==> src/rtl/axis_rr_arb_mux_if.sv <==
// ---------------------------------------------------------------------------
// axis_rr_arb_mux_if
//   Bundle of the N-source / 1-sink AXI-stream signals used by
//   axis_rr_arb_mux.
//
//   Source side (N ports, port i at bits [i*WIDTH +: WIDTH]):
//     s_tdata  [N*WIDTH]  source data
//     s_tvalid [N]        per-source valid
//     s_tlast  [N]        per-source end of packet
//     s_tready [N]        per-source ready (driven by the mux)
//   Sink side:
//     m_tdata  [WIDTH]    output data
//     m_tlast             output end of packet
//     m_tid    [IDW]      index of the source that produced the beat
//     m_tvalid            output valid
//     m_tready            output ready (driven by the sink)
//
//   Modports:
//     master : the mux itself (owns s_tready and every m_* except m_tready)
//     slave  : the surrounding sources and sink
// ---------------------------------------------------------------------------
interface axis_rr_arb_mux_if #(
    parameter int N     = 4,
    parameter int WIDTH = 32,
    parameter int IDW   = 2
);
    logic [N*WIDTH-1:0] s_tdata;
    logic [N-1:0]       s_tvalid;
    logic [N-1:0]       s_tlast;
    logic [N-1:0]       s_tready;
    logic [WIDTH-1:0]   m_tdata;
    logic               m_tlast;
    logic [IDW-1:0]     m_tid;
    logic               m_tvalid;
    logic               m_tready;

    modport master (
        input  s_tdata, s_tvalid, s_tlast, m_tready,
        output s_tready, m_tdata, m_tlast, m_tid, m_tvalid
    );

    modport slave (
        output s_tdata, s_tvalid, s_tlast, m_tready,
        input  s_tready, m_tdata, m_tlast, m_tid, m_tvalid
    );
endinterface

==> src/rtl/axis_rr_arb_mux.sv <==
// ---------------------------------------------------------------------------
// axis_rr_arb_mux
//   Packet-aware round-robin arbiter sharing one AXI-stream sink between N
//   AXI-stream sources. A grant is held until the granted source's tlast beat
//   is accepted (LOCK_PKT = 1) or for a single beat (LOCK_PKT = 0). Accepted
//   beats go through a 2-slot buffer so sink backpressure never reaches the
//   sources combinationally; output latency is one cycle.
//
//   Ports:
//     clk        clock
//     rst        synchronous, active-high reset
//     axis       axis_rr_arb_mux_if.master (s_* sources, m_* sink)
//   Optional (macro AXIS_ARB_STATS_EN defined):
//     stat_pkts  [N*16] per-port saturating packet counters, port i at [i*16 +: 16]
//     stat_clr   synchronous clear of all counters (wins over an increment)
//
//   Parameters: N (2..16), WIDTH, IDW (2^IDW >= N), LOCK_PKT (0/1).
// ---------------------------------------------------------------------------
module axis_rr_arb_mux #(
    parameter int N        = 4,
    parameter int WIDTH    = 32,
    parameter int IDW      = 2,
    parameter int LOCK_PKT = 1
) (
    input  logic            clk,
    input  logic            rst,
`ifdef AXIS_ARB_STATS_EN
    output logic [N*16-1:0] stat_pkts,
    input  logic            stat_clr,
`endif
    axis_rr_arb_mux_if.master axis
);

    localparam int SW = $clog2(N);

    typedef enum logic {
        ST_IDLE,
        ST_GRANT
    } state_t;

    state_t           r_state;
    state_t           w_state_nxt;
    logic [IDW-1:0]   r_grant;
    logic [IDW-1:0]   w_grant_nxt;
    logic [IDW-1:0]   r_last;
    logic [IDW-1:0]   w_last_nxt;

    logic [IDW-1:0]   w_pick;
    logic             w_any_req;
    logic [SW-1:0]    w_gidx;

    logic [1:0]       r_wptr;
    logic [1:0]       r_rptr;
    logic [1:0]       w_count;

    logic [WIDTH-1:0] r_buf_data [2];
    logic             r_buf_last [2];
    logic [IDW-1:0]   r_buf_id   [2];

    logic             w_slot_free;
    logic             w_accept;
    logic             w_pop;
    logic             w_release;
    logic [WIDTH-1:0] w_sel_data;
    logic             w_sel_last;

    assign w_gidx = SW'(r_grant);

    // Round-robin search: first requester after r_last, wrapping modulo N.
    always_comb begin : pick_proc
        int unsigned idx;
        w_pick    = '0;
        w_any_req = 1'b0;
        idx       = 0;
        for (int unsigned k = 1; k <= N; k++) begin
            idx = (32'(r_last) + k) % N;
            if (!w_any_req && axis.s_tvalid[SW'(idx)]) begin
                w_any_req = 1'b1;
                w_pick    = IDW'(idx);
            end
        end
    end

    // Wrapping pointers: the 2-bit difference distinguishes full from empty.
    assign w_count     = r_wptr - r_rptr;
    assign w_slot_free = (r_state == ST_GRANT) && (w_count < 2'd2);
    assign w_sel_data  = axis.s_tdata[w_gidx*WIDTH +: WIDTH];
    assign w_sel_last  = axis.s_tlast[w_gidx];
    assign w_accept    = w_slot_free && axis.s_tvalid[w_gidx];
    assign w_pop       = axis.m_tvalid && axis.m_tready;
    assign w_release   = w_accept && (w_sel_last || (LOCK_PKT == 0));

    always_comb begin
        axis.s_tready = '0;
        if (w_slot_free) begin
            axis.s_tready = N'(1) << w_gidx;
        end
    end

    assign axis.m_tvalid = (w_count != 2'd0);
    assign axis.m_tdata  = r_buf_data[r_rptr[0]];
    assign axis.m_tlast  = r_buf_last[r_rptr[0]];
    assign axis.m_tid    = r_buf_id[r_rptr[0]];

    always_comb begin
        w_state_nxt = r_state;
        w_grant_nxt = r_grant;
        w_last_nxt  = r_last;
        case (r_state)
            ST_IDLE: begin
                if (w_any_req) begin
                    w_state_nxt = ST_GRANT;
                    w_grant_nxt = w_pick;
                end
            end
            ST_GRANT: begin
                if (w_release) begin
                    w_state_nxt = ST_IDLE;
                    w_last_nxt  = r_grant;
                end
            end
            default: w_state_nxt = ST_IDLE;
        endcase
    end

    always_ff @(posedge clk) begin
        if (rst) begin
            r_state <= ST_IDLE;
            r_grant <= '0;
            r_last  <= IDW'(N - 1);
            r_wptr  <= '0;
            r_rptr  <= '0;
        end else begin
            r_state <= w_state_nxt;
            r_grant <= w_grant_nxt;
            r_last  <= w_last_nxt;
            if (w_accept) begin
                r_wptr <= r_wptr + 2'd1;
            end
            if (w_pop) begin
                r_rptr <= r_rptr + 2'd1;
            end
        end
    end

    // Payload storage needs no reset: m_tvalid masks stale slots.
    always_ff @(posedge clk) begin
        if (w_accept) begin
            r_buf_data[r_wptr[0]] <= w_sel_data;
            r_buf_last[r_wptr[0]] <= w_sel_last;
            r_buf_id[r_wptr[0]]   <= r_grant;
        end
    end

`ifdef AXIS_ARB_STATS_EN
    logic [15:0] r_stat [N];

    // A packet is counted exactly when its grant is released.
    always_ff @(posedge clk) begin
        for (int unsigned i = 0; i < N; i++) begin
            if (rst || stat_clr) begin
                r_stat[i] <= '0;
            end else if (w_release && (w_gidx == SW'(i)) && (r_stat[i] != 16'hFFFF)) begin
                r_stat[i] <= r_stat[i] + 16'd1;
            end
        end
    end

    for (genvar gi = 0; gi < N; gi++) begin : g_stat_out
        assign stat_pkts[gi*16 +: 16] = r_stat[gi];
    end
`endif

endmodule

==> src/flat_wrapper.sv <==
// flat-port wrapper written by rule: the top's interface ports become plain ports
module axis_rr_arb_mux_flat 
#(
    parameter int N        = 4,
    parameter int WIDTH    = 32,
    parameter int IDW      = 2,
    parameter int LOCK_PKT = 1
)
  (clk, rst, axis_s_tdata, axis_s_tvalid, axis_s_tlast, axis_m_tready, axis_s_tready, axis_m_tdata, axis_m_tlast, axis_m_tid, axis_m_tvalid);
  axis_rr_arb_mux_if #(.N(N), .WIDTH(WIDTH), .IDW(IDW)) axis_i ();
  input  logic clk;
  input  logic rst;
  input wire logic [$bits(axis_i.s_tdata)-1:0] axis_s_tdata;
  input wire logic [$bits(axis_i.s_tvalid)-1:0] axis_s_tvalid;
  input wire logic [$bits(axis_i.s_tlast)-1:0] axis_s_tlast;
  input wire logic [$bits(axis_i.m_tready)-1:0] axis_m_tready;
  output wire logic [$bits(axis_i.s_tready)-1:0] axis_s_tready;
  output wire logic [$bits(axis_i.m_tdata)-1:0] axis_m_tdata;
  output wire logic [$bits(axis_i.m_tlast)-1:0] axis_m_tlast;
  output wire logic [$bits(axis_i.m_tid)-1:0] axis_m_tid;
  output wire logic [$bits(axis_i.m_tvalid)-1:0] axis_m_tvalid;
  assign axis_i.s_tdata = axis_s_tdata;
  assign axis_i.s_tvalid = axis_s_tvalid;
  assign axis_i.s_tlast = axis_s_tlast;
  assign axis_i.m_tready = axis_m_tready;
  assign axis_s_tready = axis_i.s_tready;
  assign axis_m_tdata = axis_i.m_tdata;
  assign axis_m_tlast = axis_i.m_tlast;
  assign axis_m_tid = axis_i.m_tid;
  assign axis_m_tvalid = axis_i.m_tvalid;
  axis_rr_arb_mux #(.N(N), .WIDTH(WIDTH), .IDW(IDW), .LOCK_PKT(LOCK_PKT)) u_core (.clk(clk), .rst(rst), .axis(axis_i));
endmodule
==> config.mk <==
export PLATFORM = ihp-sg13g2
export DESIGN_NAME = axis_rr_arb_mux_flat
export DESIGN_NICKNAME = d
export VERILOG_FILES = /design/src/rtl/axis_rr_arb_mux_if.sv /design/src/rtl/axis_rr_arb_mux.sv /design/src/flat_wrapper.sv
export SDC_FILE = /design/constraint.sdc
export NUM_CORES = 1
export LEC_CHECK = 0
export BUFFER_PORTS_ARGS = -buffer_cell sg13g2_buf_2
export CORE_UTILIZATION = 50
export DETAILED_ROUTE_END_ITERATION = 10
export PLACE_DENSITY = 0.82
export SKIP_LAST_GASP = 1
export SLEW_MARGIN = 20
export SYNTH_ARGS = -nofsm -noshare
export SYNTH_HDL_FRONTEND = slang
export SYNTH_SLANG_ARGS = --single-unit
==> constraint.sdc <==
create_clock -name clk -period 3.1 [get_ports clk]
set_clock_uncertainty 0.1 [all_clocks]
set_input_delay 0 -clock clk [delete_from_list [all_inputs] [get_ports clk]]
set_output_delay 0 -clock clk [all_outputs]
set_load 0.02 [all_outputs]
==> ihp-sg13g2_excerpts/config.mk <==
# From ihp-sg13g2/config.mk (excerpt)
# A value set with ?= is a default, which the design's own settings replace.
export DONT_USE_CELLS += \
sg13g2_lgcp_1 \
sg13g2_sighold \
sg13g2_slgcp_1 \
sg13g2_dfrbp_2
export CORE_MARGIN ?= 17.5
export PLACE_DENSITY ?= 0.65
export MIN_ROUTING_LAYER    ?= Metal2
export MAX_ROUTING_LAYER    ?= Metal5
==> ihp-sg13g2_excerpts/tech.lef <==
# From ihp-sg13g2/lef/sg13g2_tech.lef (excerpt)
LAYER Metal1
  TYPE ROUTING ;
  DIRECTION HORIZONTAL ;
  PITCH 0.42 ;
  WIDTH 0.16 ;
END Metal1
LAYER Metal2
  TYPE ROUTING ;
  DIRECTION VERTICAL ;
  PITCH 0.48 ;
  WIDTH 0.20 ;
END Metal2
LAYER Metal3
  TYPE ROUTING ;
  DIRECTION HORIZONTAL ;
  PITCH 0.42 ;
  WIDTH 0.20 ;
END Metal3
LAYER Metal4
  TYPE ROUTING ;
  DIRECTION VERTICAL ;
  PITCH 0.48 ;
  WIDTH 0.20 ;
END Metal4
LAYER Metal5
  TYPE ROUTING ;
  DIRECTION HORIZONTAL ;
  PITCH 0.42 ;
  WIDTH 0.20 ;
END Metal5
# From ihp-sg13g2/lef/sg13g2_stdcell.lef (excerpt)
SITE CoreSite
  CLASS CORE ;
  SIZE 0.48 BY 3.78 ;
END CoreSite
==> ihp-sg13g2_excerpts/setRC.tcl <==
# From ihp-sg13g2/setRC.tcl (excerpt)
# kohm/um and pF/um, for estimates until the routed wires are extracted.
set_layer_rc -layer Metal2 -resistance 2.53519E-03 -capacitance 1.69121E-04
set_layer_rc -layer Metal3 -resistance 1.54329E-03 -capacitance 1.82832E-04
set_layer_rc -layer Metal4 -resistance 6.31424E-04 -capacitance 1.66454E-04
set_layer_rc -layer Metal5 -resistance 6.84051E-04 -capacitance 8.57431E-05
set_wire_rc -signal -resistance 2.07259E-03 -capacitance 1.73072E-04
set_wire_rc -clock -resistance 2.48603E-03 -capacitance 1.44812E-04
==> ihp-sg13g2_excerpts/cells.lib <==
/* Parts of the Liberty data used for synthesis and timing (excerpt, values as in the source).
   Cells: for some kinds of gate, the type with the most instances after synthesis of the first run.
   It also covers part of the worst setup path after synthesis of the first run. Delay tables are
   given for some arcs of that path. Everything else is left out. */
/* ihp-sg13g2/lib/sg13g2_stdcell_typ_1p20V_25C.lib */
library (sg13g2_stdcell_typ_1p20V_25C) {
  delay_model : table_lookup;
  capacitive_load_unit (1,pf);
  leakage_power_unit : "1pW";
  time_unit : "1ns";
  voltage_unit : "1V";
  nom_temperature : 25;
  nom_voltage : 1.2;
  operating_conditions (sg13g2_stdcell_typ_1p20V_25C) {
    process : 1;
    temperature : 25;
    voltage : 1.2;
  }
  lu_table_template (TIMING_DELAY_7x7ds1) {
    variable_1 : input_net_transition;
    variable_2 : total_output_net_capacitance;
  }
  cell (sg13g2_buf_1) {
    area : 7.2576;
    cell_leakage_power : 110.317;
    pin (X) {
      direction : "output";
      function : "A";
      max_capacitance : 0.3;
    }
    pin (A) {
      direction : "input";
      capacitance : 0.00226339;
      rise_capacitance : 0.00229273;
      fall_capacitance : 0.00223405;
    }
  }
  cell (sg13g2_buf_4) {
    area : 14.5152;
    pin (X) {
      direction : "output";
      function : "A";
      max_capacitance : 1.2;
      timing () {
        related_pin : "A";
        timing_sense : positive_unate;
        timing_type : combinational;
        cell_rise (TIMING_DELAY_7x7ds1) {
          index_1 ("0.0186, 0.0966, 0.174, 0.3294, 0.6408, 1.263, 2.5074");
          index_2 ("0.001, 0.0936, 0.156, 0.2592, 0.432, 0.72, 1.2");
          values ( \
            "0.0708627, 0.146472, 0.190494, 0.262318, 0.382614, 0.582578, 0.915767", \
            "0.112562, 0.189354, 0.233147, 0.305124, 0.425221, 0.625319, 0.958699", \
            "0.142069, 0.221334, 0.264958, 0.336668, 0.456993, 0.657009, 0.989728", \
            "0.186016, 0.270647, 0.313167, 0.384914, 0.504516, 0.704125, 1.03711", \
            "0.250398, 0.343617, 0.387176, 0.458528, 0.576566, 0.774763, 1.10751", \
            "0.343592, 0.452729, 0.497676, 0.567669, 0.685707, 0.882699, 1.21466", \
            "0.476174, 0.609273, 0.659483, 0.731131, 0.84833, 1.04444, 1.3752" \
          );
        }
      }
    }
    pin (A) {
      direction : "input";
      capacitance : 0.00370215;
      rise_capacitance : 0.0038592;
      fall_capacitance : 0.00354511;
    }
  }
  cell (sg13g2_dfrbpq_1) {
    area : 48.9888;
    cell_leakage_power : 510.516;
    pin (Q) {
      direction : "output";
      function : "IQ";
      max_capacitance : 0.3;
      timing () {
        related_pin : "CLK";
        timing_sense : non_unate;
        timing_type : rising_edge;
        cell_rise (TIMING_DELAY_7x7ds1) {
          index_1 ("0.0186, 0.0966, 0.174, 0.3294, 0.6408, 1.263, 2.5074");
          index_2 ("0.001, 0.0234, 0.039, 0.0648, 0.108, 0.18, 0.3");
          values ( \
            "0.156312, 0.221556, 0.264872, 0.336742, 0.456284, 0.655461, 0.98727", \
            "0.193883, 0.259702, 0.303134, 0.374646, 0.494267, 0.693571, 1.02603", \
            "0.219552, 0.28525, 0.328671, 0.400172, 0.519756, 0.718981, 1.05283", \
            "0.258003, 0.323679, 0.367198, 0.438686, 0.558207, 0.75734, 1.0894", \
            "0.313349, 0.378983, 0.422406, 0.494019, 0.613563, 0.812697, 1.14462", \
            "0.389671, 0.455303, 0.498808, 0.570266, 0.689911, 0.889149, 1.22102", \
            "0.492522, 0.55849, 0.601935, 0.673454, 0.793027, 0.992345, 1.32417" \
          );
        }
      }
    }
    pin (CLK) {
      direction : "input";
      capacitance : 0.00276968;
      rise_capacitance : 0.00296935;
      fall_capacitance : 0.00253673;
    }
    pin (D) {
      direction : "input";
      capacitance : 0.00141962;
      rise_capacitance : 0.00140953;
      fall_capacitance : 0.00142972;
    }
    pin (RESET_B) {
      direction : "input";
      capacitance : 0.00508666;
      rise_capacitance : 0.00509659;
      fall_capacitance : 0.00507838;
    }
    ff (IQ,IQN) {
      clear : "RESET_B'";
      clocked_on : "CLK";
      next_state : "D";
    }
  }
  cell (sg13g2_mux2_1) {
    area : 18.144;
    cell_leakage_power : 246.339;
    pin (X) {
      direction : "output";
      function : "(!S*A0)+(S*A1)";
      max_capacitance : 0.3;
    }
    pin (A0) {
      direction : "input";
      capacitance : 0.00278055;
      rise_capacitance : 0.00282301;
      fall_capacitance : 0.00273808;
    }
    pin (A1) {
      direction : "input";
      capacitance : 0.00288461;
      rise_capacitance : 0.0029269;
      fall_capacitance : 0.00284232;
    }
    pin (S) {
      direction : "input";
      capacitance : 0.00505031;
      rise_capacitance : 0.00509659;
      fall_capacitance : 0.00500403;
    }
  }
  cell (sg13g2_mux2_2) {
    area : 19.9584;
    pin (X) {
      direction : "output";
      function : "(!S*A0)+(S*A1)";
      max_capacitance : 0.6;
      timing () {
        related_pin : "A0";
        timing_sense : positive_unate;
        timing_type : combinational;
        cell_fall (TIMING_DELAY_7x7ds1) {
          index_1 ("0.0186, 0.0966, 0.174, 0.3294, 0.6408, 1.263, 2.5074");
          index_2 ("0.001, 0.0468, 0.078, 0.1296, 0.216, 0.36, 0.6");
          values ( \
            "0.117344, 0.205617, 0.244768, 0.304757, 0.401746, 0.561746, 0.827735", \
            "0.150593, 0.239095, 0.278648, 0.338579, 0.435648, 0.595608, 0.862106", \
            "0.178231, 0.268842, 0.30834, 0.368692, 0.465879, 0.625767, 0.892101", \
            "0.221289, 0.316626, 0.357023, 0.417799, 0.515155, 0.675228, 0.941223", \
            "0.284356, 0.389728, 0.431096, 0.492923, 0.590769, 0.751275, 1.01732", \
            "0.367454, 0.490931, 0.535836, 0.59984, 0.696788, 0.857342, 1.12393", \
            "0.484498, 0.627835, 0.678827, 0.747027, 0.847704, 1.00781, 1.27385" \
          );
        }
      }
    }
    pin (A0) {
      direction : "input";
      capacitance : 0.00277208;
      rise_capacitance : 0.00281155;
      fall_capacitance : 0.0027326;
    }
    pin (A1) {
      direction : "input";
      capacitance : 0.00287527;
      rise_capacitance : 0.00291488;
      fall_capacitance : 0.00283566;
    }
    pin (S) {
      direction : "input";
      capacitance : 0.00504218;
      rise_capacitance : 0.0050886;
      fall_capacitance : 0.00499575;
    }
  }
}
Word level (Yosys, flattened, before mapping)
Memories as Yosys holds them, arrays and structs flattened. A register that Yosys moved wholly into a read port is not among the register bits.
Index checks and enable logic that the tools add are counted.
{ "totals": {"reg_bits": 9, "latch_bits": 0, "ramBits": 70, "mem_bits_ro": 0, "in_bits": 139, "memories": 3} }
{ "op_classes": {"add_sub_neg": 7, "n_mul": 0, "div_mod_pow": 0, "n_lt_le_gt_ge": 6, "n_eq_ne": 0, "n_shift": 2, "n_mux": 32, "bitwise_logic": 1, "reduce_logical": 13} }
{ "memory_table": {"columns": ["name", "depth", "width", "read_ports", "rd_ports_with_merged_regs", "write_ports", "line_no", "source"], "rows": [
  ["u_core.r_buf_data", 2, 32, 1, 1, 1, "axis_rr_arb_mux.sv:56", "logic [WIDTH-1:0] r_buf_data [2];"],
  ["u_core.r_buf_id", 2, 2, 1, 1, 1, "axis_rr_arb_mux.sv:58", "logic [IDW-1:0] r_buf_id [2];"],
  ["u_core.r_buf_last", 2, 1, 1, 1, 1, "axis_rr_arb_mux.sv:57", "logic r_buf_last [2];"]
]} }
{ "ops": {"columns": ["op", "n"], "rows": [
  ["indexed part select 128 x 8 -> 32 bit", 1],
  ["2-to-1 mux 1 bit", 20],
  ["less-than comparator 2 x 3 -> 1 bit (second input constant)", 5],
  ["binary-select mux 1 bit (select 2 bit)", 6],
  ["adder 2 x 1 -> 2 bit (second input constant)", 4],
  ["2-to-1 mux 2 bit", 4],
  ["logical AND 1 bit", 7],
  ["adder 2 bit (second input constant)", 2],
  ["2-to-1 mux 4 bit", 1],
  ["AND reduction 2 bit", 2],
  ["left shift 1 x 2 -> 4 bit (first input constant)", 1],
  ["zero test 1 bit", 3],
  ["less-than comparator 2 bit (second input constant)", 1],
  ["case mux 1 bit (2 select lines)", 1],
  ["nonzero test 2 bit", 1],
  ["subtractor 2 bit", 1],
  ["inverter 1 bit", 1]
]} }

Longest topological paths before layout
Gate-level depths: netlist of the first run.
{ "logic_depth": {"word_depth": 15, "mapped_depth": 8, "depth_no_buf": 5} }

Worst setup path after synthesis of the first run
OpenSTA, ideal clock, no wires.
{ "synth_path": {"path_type": "reg2reg", "start": "register u_core.r_grant[1]", "end": "memory u_core.r_buf_data[0][0]", "setup_time_ns": 0.123, "t_arrival_ns": 1.064, "required_ns": 2.877, "slack_ns": 1.813, "path_stages_with_launch": 6, "path_buffers": 3, "cell_sequence": "dfrbpq_1 > buf_2 > buf_4 > buf_2 > mux4_1 > mux2_2"} }
{ "synth_via": {"elab_chain_len": 5, "word_cells_on_any_way": 6} }
{ "synth_lines": {"columns": ["item", "line_no", "source"], "rows": [
  ["from (decl)", "axis_rr_arb_mux.sv:43", "logic [IDW-1:0] r_grant;"],
  ["from (signal assigned)", "axis_rr_arb_mux.sv:135", "r_grant <= w_grant_nxt;"],
  ["parallel branches: the longest is 5 deep, another holds indexed part select 128 x 8 -> 32 bit", null, null],
  ["to (decl)", "axis_rr_arb_mux.sv:56", null]
]} }
Parallel ways; which one is timed is not known. The select of a mux whose other input is x is not followed.

Final worst setup path of the first run
{ "layout_path": {"start": "register u_core.r_grant[1]", "end": "memory u_core.r_buf_data[0][19]"} }
The elaborated chain is that of the path after synthesis.

Cells and area after synthesis of the first run, for the excerpt's cell types
{ "synth_cell_usage": {"columns": ["lib_cell", "n", "total_area_um2"], "rows": [
  ["mux2_1", 97, 1760.0],
  ["dfrbpq_1", 80, 3919.1],
  ["buf_1", 12, 87.1],
  ["mux2_2", 6, 119.8],
  ["buf_4", 1, 14.5],
  ["other types (21)", 107, 2141.0],
  ["total", 303, 8041.4]
]} }

Slew, load and delay along the worst setup path after synthesis of the first run
OpenSTA, ideal clock, no wires.
{ "synth_path_start": {"path_type": "reg2reg", "launch_clk_at_ns": 0.0000} }
{ "synth_arcs": {"columns": ["lib_cell", "arc", "edge_in_out", "in_slew_ns", "fanout", "output_load_pF", "arc_delay_ns", "out_arrival_ns"], "rows": [
  ["dfrbpq_1", "CLK to Q", "rise to rise", 0.0000, 1, 0.0027, 0.1522, 0.1522],
  ["buf_2", "A to X", "rise to rise", 0.0235, 4, 0.0258, 0.0965, 0.2487],
  ["buf_4", "A to X", "rise to rise", 0.0634, 10, 0.0840, 0.1631, 0.4118],
  ["buf_2", "A to X", "rise to rise", 0.0983, 10, 0.0983, 0.2373, 0.6491],
  ["mux4_1", "S0 to X", "rise to fall", 0.2082, 2, 0.0055, 0.2840, 0.9331],
  ["mux2_2", "A0 to X", "fall to fall", 0.0486, 1, 0.0014, 0.1310, 1.0640]
]} }
{ "synth_path_end": {"t_arrival_ns": 1.0640, "required_ns": 2.8770, "slack_ns": 1.8129} }

==> metrics, run 1 <==
Synth cell types=26; # clock sinks=80; hold path cells=5; max incr delay on CP=approximately 0.41 ns; Leak=about 360 nW; Setup TNS=0 ns; Max FO, Critical Path=8; status=finished with violations; Fin Hold WS=between 0.015 and 0.02 ns; Tmin final=between 2 and 2.5 ns; later-pin clock latency in the skew report=about 0.33 ns; Max Fclk=about 460 MHz; num rows=33; clock power share=16.1%; Reg2Reg Setup Slack=between 0.9 and 1 ns; Critical-path top delay cell=dlygate4sd3_1; yosys warns=1; DRT antenna net count=0; r2r startpoint=u_core.r_grant[1]; Gate power share=30.4%; total grt overflow=0; Final nets=about 790; RSZ-0062 raised after global routing=false; Peak supply drop=approximately 0.0057 V; Buf/Inv on CP=3; Iter 0 DRT Violations=approximately 160; final worst path period share=a little over two thirds; CTS Buffer Depth=2; drt pass-1 iters=4; Synth Register Bits=80; Vias=3,508; commonest non-fill, non-tap cell in the layout=buf_2; WS Path Type=reg2reg; final setup violating endpoints=0; global-route wire length before repair=27,600 µm; CTS root buffer=buf_4; min-delay src=axis_s_tvalid[1]; Crit path depth=5; I/O pin count=179; Hold/Removal Path Class=in2reg; max-fanout violation count=1; largest net degree at the start of global routing=17; die height=roughly 160 µm; antenna violations before repair=0; post-synthesis sequential area ratio=48.7%; final hold vios=0; share of layout cells above drive strength 1=31.2%; cell-internal power=between 3 and 4 mW; Most used DFF post-synth=dfrbpq_1; Routed WL=about 19,000 µm; Tap Cells=0; TritonCTS clock tree=built; DR vias/cell=roughly 5.4; overall power=about 4.0 mW; Die Area=26,200 µm²; DP Wirelength=14,200 µm; WHS Endpoint=u_core.r_grant[0]; most frequent cells in the layout=buf_2, mux2_1, dfrbpq_1, tiehi, dlygate4sd3_1; H-tree depth=4; Flop pwr share=a little over half; DR WL/cell=29.0 µm; Critical Path End Type=flop; failing checks=fanout limit; relative slew slack=between 80 and 90%; cell area after synthesis=8040 µm²; area added between synthesis and finish=44.3%; Cell Area, Placed=about 10,000 µm²; CP top delay family=buffers and inverters; Final Slew Violations=0; max-cap viol count=0; GRT Total Usage=under 10%; PortBufs=178; worst-margin pin slew=approximately 0.42 ns; reg2reg end=u_core.r_buf_data[0][19]; Clk pin slew, worst setup/hold paths=approximately 0.030 ns; Switching Share=approximately 23%; Die Width=around 160 µm; final weighted congestion in routability-driven placement=~0.54; Synth Area per Inst=about 27 µm²; core area=between 15,000 and 20,000 µm²; worst-path cell chain=buf_1, buf_1, mux4_1, dlygate4sd3_1, mux2_1; drt drc=0; Worst Path Required=3.21 ns; cells after synthesis=303; CP startpoint kind=flop; vias in the first global route=between 3,000 and 4,000; Diodes inserted=0; final core occ=73.7%; final instance area=11,600 µm²; CP most frequent cell=buf_1; TritonCTS buffer count=17; initial core utilization=51.1%; P per Cell Area=345 nW/µm²; NetSw=900 µW; Arrival @ worst endpoint=approximately 2.3 ns; R2R cell count=5; post-cts sizing count=0; fill count=625
timing repair:
action,in CTS,in global routing
setup buffers,0,0
hold buffers,73,0
hold endpoints to repair,76,0
endpoints found under the setup margin,0,0
kinds of logic after synthesis:
| kind of cell | share of synthesized area, % |
|---|---|
| muxes | 39.5 |
| DFF | 48.7 |
| and+or+nand+nor | 3.95 |
| buffers and inverters | 5.30 |
| AOI/OAI and AO/OA | 1.53 |
| xor gates and xnor gates | 0.903 |
| other | 0.0903 |
worst register-to-register path, stage by stage, from the launching register on:
cell,delay (ns)
dfrbpq_1,0.37
buf_1,0.30
buf_1,0.38
mux4_1,0.34
dlygate4sd3_1,0.42
mux2_1,0.13
flip-flops by register name, summed over array words and instances, names as in the netlist, named ones only:
name and flops:
u_core.r_buf_last 2, u_core.r_last 2, u_core.r_rptr 2, u_core.r_buf_id 4, u_core.r_state 1, u_core.r_buf_data 64
u_core.r_wptr 2, u_core.r_grant 2
worst max-delay path by stage:
stage                                    end  slack [ns]              start
finish              u_core.r_buf_data[0][19]        0.95  u_core.r_grant[1]
global route        u_core.r_buf_data[0][19]        0.86  u_core.r_grant[1]
CTS                 u_core.r_buf_data[1][15]        0.97  u_core.r_grant[1]
detailed placement  u_core.r_buf_data[1][11]        1.10  u_core.r_grant[1]
global placement     u_core.r_buf_data[1][7]        1.17  u_core.r_grant[1]
floorplan            u_core.r_buf_data[0][0]        1.81  u_core.r_grant[1]
area by class of cell:
class	instances	area (µm²)	share of cell area, %
inverters	5	27.2	0.235
repair buffers	277	3000	25.8
multi-input cells	192	3690	31.8
tie cells	80	581	5.00
flip-flops and latches	80	3920	33.8
clock buffers	17	392	3.38
Yosys cell counts, types with 2 or more instances:
master	number	area, µm²
mux2_2	6	120
nor2b_1	3	27.2
nor3_1	8	72.6
mux2_1	97	1760
nand2_1	5	36.3
xor2_1	4	58.1
nand2b_1	2	18.1
o21ai_1	3	27.2
mux4_1	34	1300
inv_1	5	27.2
nor2_1	11	79.8
buf_2	5	45.4
nand3_1	3	27.2
a21oi_1	9	81.6
buf_1	12	87.1
buf_16	4	181
buf_8	3	70.8
dfrbpq_1	80	3920
nand4_1	2	21.8
metal layers:
layer / vias up / wire, µm / track usage, %
Metal3: 41 / 7210 / 13.1
Metal1: 1859 / - / -
Metal5: - / 0 / 0
Metal2: 1608 / 11400 / 26.5
Metal4: 0 / 242 / 0.122
power by group through the flow:
stage | combinational [mW] | sequential [mW] | clock (mW)
after floorplan | 0.799 | 2.09 | 0
after global placement | 1.09 | 2.14 | 0
after detailed placement | 1.11 | 2.16 | 0
after CTS | 1.22 | 2.14 | 0.654
after global routing | 1.30 | 2.18 | 0.688
final | 1.22 | 2.14 | 0.644
through the flow:
| stage | setup slack (ns) | cells |
|---|---|---|
| finish | 0.949 | 651 |
| global route | 0.858 | 651 |
| CTS | 0.969 | 651 |
| detailed placement | 1.10 | 561 |
| global placement | 1.17 | 561 |
| floorplan | 1.81 | 382 |
No activity file was read; power rests on OpenSTA's default activity.
==> inputs of run 2 (changes only) <==
ABC_AREA = 1   (was unset)
clock period = 2.2 ns   (was 3.1 ns; I/O delays follow)
==> run 2 against run 1 <==
Effect of this change:
- the run still ends with fanout limit unresolved
- sequential share of layout area shrank 2.8 points
- critical path depth grew 4
- die area grew 2.7%
- critical path type unchanged
- largest cell class is now buffers
==> metrics, run 2 <==
DRT antenna net count=0 (unchanged); yosys warns=1 (unchanged); max-cap viol count=0 (unchanged); failing checks=fanout limit; DR WL/cell=28.6 µm (-1.5%); Metal3 Wirelength=9120 µm (+26%); antenna violations before repair=0 (unchanged); Iter 0 DRT Violations=555 (+260%); RSZ-0062 raised after global routing=true; Vias=5,580 (+59%); DR vias/cell=6.11 (+13%); max reg flops=64 (unchanged); later-pin clock latency in the skew report=0.33 ns (about the same); core area=16,000 µm² (+1.9%); Final Slew Violations=0 (unchanged); Final nets=1,055 (+33%); Synth cell types=27 (+3.8%); GRT Total Usage=12.9% (+3.4 points); final hold vios=0 (unchanged); drt drc=0 (unchanged); WHS Endpoint=u_core.r_wptr[1]; DP Wirelength=16,100 µm (+13%); most common cell in the netlist=nand2_1; final worst path period share=97.0% (+28 points); Routed WL=26,100 µm (+38%); vias in the first global route=5,249 (+39%); Arrival @ worst endpoint=2.25 ns (-0.02 ns); CP startpoint kind=flop; most frequent cells in the layout=buf_2, dlygate4sd3_1, nand2_1; Reg2Reg Setup Slack=0.07 ns (-0.88 ns); share of the synthesized area in the top cell type=47.1% (-1.6 points); die height=164 µm (+1.3%); num rows=33 (unchanged); largest net degree at the start of global routing=17 (unchanged); I/O pin count=179 (unchanged); Max Fclk=469 MHz (+0.77%); Leak=340 nW (-6.9%); Max FO, Critical Path=8 (unchanged); Diodes inserted=0 (unchanged); Die Area=26,900 µm² (+2.7%); TritonCTS clock tree=built; top cells by area, synth=dfrbpq_1, nand2_1, a22oi_1; Die Width=164 µm (+1.3%); Clk pin slew, worst setup/hold paths=0.04 ns (about the same); cells after synthesis=499 (+65%); r2r startpoint=u_core.r_grant[1]; Fin Hold WS=0.0529 ns (+0.0365 ns); Synth Area per Inst=16.7 µm² (-37%); H-tree depth=4 (unchanged); global-route wire length before repair=38,400 µm (+39%); Tap Cells=0 (unchanged); worst setup margin=0.0656 ns (-0.884 ns); Synth Register Bits=80 (unchanged); post-synthesis sequential area ratio=47.1% (-1.6 points); # clock sinks=80 (unchanged); drt pass-1 iters=5 (+1); relative slew slack=90.6% (+7.4 points); WS Path Type=reg2reg; status=finished with violations; DRT Metal2 WL=14,300 µm (+25%); synth cell count leaders=nand2_1, dfrbpq_1, o21ai_1, a22oi_1, mux2_1; R2R cell count=9 (+4); Metal4 Routed Length=2630 µm (+990%); reg2reg end=u_core.r_buf_data[1][12]; cell taking the most area after synthesis=dfrbpq_1; worst-margin pin slew=0.237 ns (-0.185 ns); Most used DFF post-synth=dfrbpq_1; final setup violating endpoints=0 (unchanged); CTS Buffer Depth=2 (unchanged); initial core utilization=51.8% (+0.75 points); total grt overflow=0 (unchanged); TritonCTS buffer count=17 (unchanged); P per Cell Area=504 nW/µm² (+46%); min-delay src=axis_s_tvalid[2]; Post-Place Worst Slack=0.475 ns (-0.626 ns); Critical Path End Type=flop; share of layout cells above drive strength 1=23.6% (-7.6 points); Peak supply drop=0.00989 V (+73%); commonest non-fill, non-tap cell in the layout=buf_2; max-fanout violation count=1 (unchanged); Tmin final=2.13 ns (-0.0165 ns); final weighted congestion in routability-driven placement=0.517 (-4.7%); Hold/Removal Path Class=in2reg; cell area after synthesis=8320 µm² (+3.4%); PortBufs=178 (unchanged); area added between synthesis and finish=52.0%; Worst Path Required=2.32 ns (-0.89 ns); hold path cells=6 (+1); CTS root buffer=buf_4
[run 2: per-stage QoR]
stage	power, mW	utilization (%)	instances	area (µm²)	setup TNS (ns)
finish	6.37	78.8	914	12600	0
global route	6.67	78.8	914	12600	-0.0369
CTS	6.21	78.3	911	12600	0
detailed placement	4.90	63.4	772	10200	0
global placement	4.81	63.4	772	10200	0
floorplan	4.30	-	578	8890	0
[run 2: area by class of cell]
cell class	count	area, µm²
repair buffers	356	4070
tie cells	80	581
clock buffers	17	392
multi-input cells	367	3600
fillers	595	3410
flip-flops and latches	80	3920
inverters	14	78.0
[run 2: logic make-up after synthesis]
logic type             after synthesis  share of synthesized area (%)
other                                1                         0.0873
XOR/XNOR                             6                           1.05
multiplexers                        35                           7.64
flip-flops                          80                           47.1
AO/OA/AOI/OAI                      147                           17.4
buffers and inverters               51                           9.56
AND/OR/NAND/NOR                    179                           17.1
[run 2: critical path: stages, from the launching register on]
cell and delay, ns:
dfrbpq_1 0.22, nor2_1 0.14, buf_4 0.16, buf_2 0.12, buf_2 0.14, a22oi_1 0.09
dlygate4sd3_1 0.40, and2_1 0.12, o21ai_1 0.12, dlygate4sd3_1 0.40
[run 2: repair_timing]
action / in CTS / in global routing
gates resized for setup: 0 / 16
setup endpoints to repair: 0 / 51
setup buffers: 0 / 3
endpoints found under the hold margin: 76 / 0
hold buffers: 122 / 0
[run 2: how the worst max path moves through the flow]
stage	cells past startpoint	to	slack, ns	startpoint
6_report	9	u_core.r_buf_data[1][12]	0.07	u_core.r_grant[1]
5_1_grt	9	u_core.r_buf_data[1][5]	-0.02	u_core.r_grant[1]
3_5_place_dp	9	u_core.r_buf_data[0][16]	0.47	u_core.r_grant[0]
2_1_floorplan	10	u_core.r_buf_last[1]	0.94	u_core.r_grant[1]
3_3_place_gp	9	u_core.r_buf_data[0][13]	0.59	u_core.r_grant[0]
4_1_cts	10	u_core.r_buf_data[0][22]	0.02	u_core.r_grant[0]
[run 2: per-layer routing]
metal / track usage (%) / share of wire (%) / vias up
Metal1: - / - / 2559
Metal2: 37.2 / 55 / 2605
Metal3: 15.8 / 35 / 410
Metal4: 1.31 / 10 / 6
Metal5: 0 / 0.16 / -
[run 2: where the power goes]
group          internal [mW]  switching, mW  total (mW)
Combinational           1.18           1.14        2.32
Clock                  0.547          0.378       0.926
Sequential              2.87          0.254        3.13
Total                   4.59           1.77        6.37
==> inputs of run 3 (changes only) <==
clock period = 2.3 ns   (was 2.2 ns; I/O delays follow)
==> run 3 against run 2 <==
Effect of this change:
- register-to-register slack improved by 0.05 ns
- die area did not move
- flip-flop and latch count did not move
- the run still ends with fanout limit unresolved
- critical endpoint is now u_core.r_buf_data[0][12]
==> metrics, run 3 (same netlist as run 2, synthesis figures left out) <==
share of layout cells above drive strength 1=22.4% (-1.2 points); final worst path period share=95.1% (-1.9 points); fill count=613 (+3.0%); Metal3 Wirelength=8890 µm (-2.5%); Placed Instances=771 (-0.13%); Critical path origin=u_core.r_grant[0]; Critical Path End Type=flop; total grt overflow=0 (unchanged); DRT Metal2 WL=13,400 µm (-6.7%); Peak supply drop=0.00589 V (-40%); Vias=5,349 (-4.1%); relative slew slack=89.9% (-0.67 points); Arrival @ worst endpoint=2.28 ns (+0.03 ns); largest net degree at the start of global routing=17 (unchanged); P per Cell Area=480 nW/µm² (-4.8%); Routed WL=24,700 µm (-5.6%); status=finished with violations; later-pin clock latency in the skew report=0.33 ns (about the same); max-cap viol count=0 (unchanged); TritonCTS buffer count=17 (unchanged); CTS root buffer=buf_4; PortBufs=178 (unchanged); antenna violations before repair=0 (unchanged); max-fanout violation count=1 (unchanged); DR WL/cell=27.2 µm (-4.8%); Non-Filler Instances=906 (-0.88%); Tmin final=2.19 ns (+0.0524 ns); Max FO, Critical Path=8 (unchanged); area added between synthesis and finish=50.2%; RSZ-0062 raised after global routing=true; Diodes inserted=0 (unchanged); final setup violating endpoints=0 (unchanged); drt drc=0 (unchanged); commonest non-fill, non-tap cell in the layout=buf_2; die height=164 µm (unchanged); area of the multi-input gates=3600 µm² (+0.10%); worst setup margin=0.113 ns (+0.0476 ns); drt pass-1 iters=5 (unchanged); final weighted congestion in routability-driven placement=0.519 (+0.50%); Tap Cells=0 (unchanged); Worst Path Required=2.40 ns (+0.08 ns); Final Slew Violations=0 (unchanged); GRT Total Usage=12.3% (-0.66 points); Leak=343 nW (+0.91%); setup bufs post-CTS=0 (unchanged); Max Fclk=457 MHz (-2.4%); Metal4 Routed Length=2410 µm (-8.7%); overall power=5.99 mW (-5.9%); initial core utilization=51.8% (unchanged); # clock sinks=80 (unchanged); TritonCTS clock tree=built; Reg area=3920 µm² (unchanged); WS Path Type=reg2reg; Final nets=1,047 (-0.76%); failing checks=fanout limit; Iter 0 DRT Violations=483 (-13%); H-tree depth=4 (unchanged); most frequent cells in the layout=buf_2, dlygate4sd3_1, nand2_1; final core occ=77.8% (-0.92 points); vias in the first global route=5,179 (-1.3%); Die Area=26,900 µm² (unchanged); I/O pin count=179 (unchanged); r2r startpoint=u_core.r_grant[0]; num rows=33 (unchanged); DR vias/cell=5.90 (-3.3%); DP Wirelength=16,400 µm (+1.7%); Post-Place Worst Slack=0.467 ns (-0.00758 ns); global-route wire length before repair=36,700 µm (-4.4%); DRT antenna net count=0 (unchanged); CTS Buffer Depth=2 (unchanged); Hold/Removal Path Class=in2reg; worst-margin pin slew=0.254 ns (+0.0169 ns); core area=16,000 µm² (unchanged); max reg flops=64 (unchanged); Die Width=164 µm (unchanged); final hold vios=0 (unchanged); CP startpoint kind=flop; min-delay src=axis_s_tvalid[2]; Clk pin slew, worst setup/hold paths=0.03 ns (about the same)
run 3: changes by cell type in the layout (fill, tap and decap cells not counted), sizes merged:
cell,previous run,this run
dlygate4sd3,122,118
buf,251,247
run 3: worst paths after layout:
path	endpoint	slack (ns)	depth (start not counted)
setup / recovery	u_core.r_buf_data[0][12]	0.11	9
setup reg to reg	u_core.r_buf_data[0][12]	0.11	9
hold / removal	u_core.r_last[0]	0.06	6
hold reg to reg	u_core.r_buf_data[1][23]	0.19	2
run 3: through the flow:
step / cell area, µm² / hold slack [ns] / TNS, ns
global placement: 10200 / 0.0450 / 0
finish: 12500 / 0.0609 / 0
CTS: 12500 / 0.0390 / 0
floorplan: 8890 / -0.0473 / 0
global route: 12500 / 0.0733 / -0.0680
detailed placement: 10200 / 0.0517 / 0
run 3: power by group:
part,internal [mW],switching (mW),total [mW]
Clock,0.524,0.362,0.885
Combinational,1.08,1.04,2.12
Sequential,2.75,0.239,2.99
run 3: metal layers:
metal	share of wire (%)	global-route usage, %
Metal2	54	34.6
Metal3	36	15.4
Metal4	9.8	1.48
Metal5	0	0
run 3: worst max-delay path, cell delays in order (launching register included):
cell and delay [ns]:
dfrbpq_1 0.26, nand2_1 0.14, inv_2 0.13, buf_1 0.15, buf_1 0.18, a22oi_1 0.09
dlygate4sd3_1 0.41, and2_1 0.08, dlygate4sd3_1 0.40, o21ai_1 0.10
run 3: cell type report:
cell class	count	share of cell area, %
repair buffers	348	31.4
inverters	14	0.639
flip-flops and latches	80	31.4
tie cells	80	4.65
clock buffers	17	3.14
multi-input cells	367	28.8
run 3: repair_timing:
action / CTS / global route
hold buffers: 118 / 0
endpoints found under the setup margin: 0 / 28
resized for setup: 0 / 3
endpoints found under the hold margin: 76 / 0
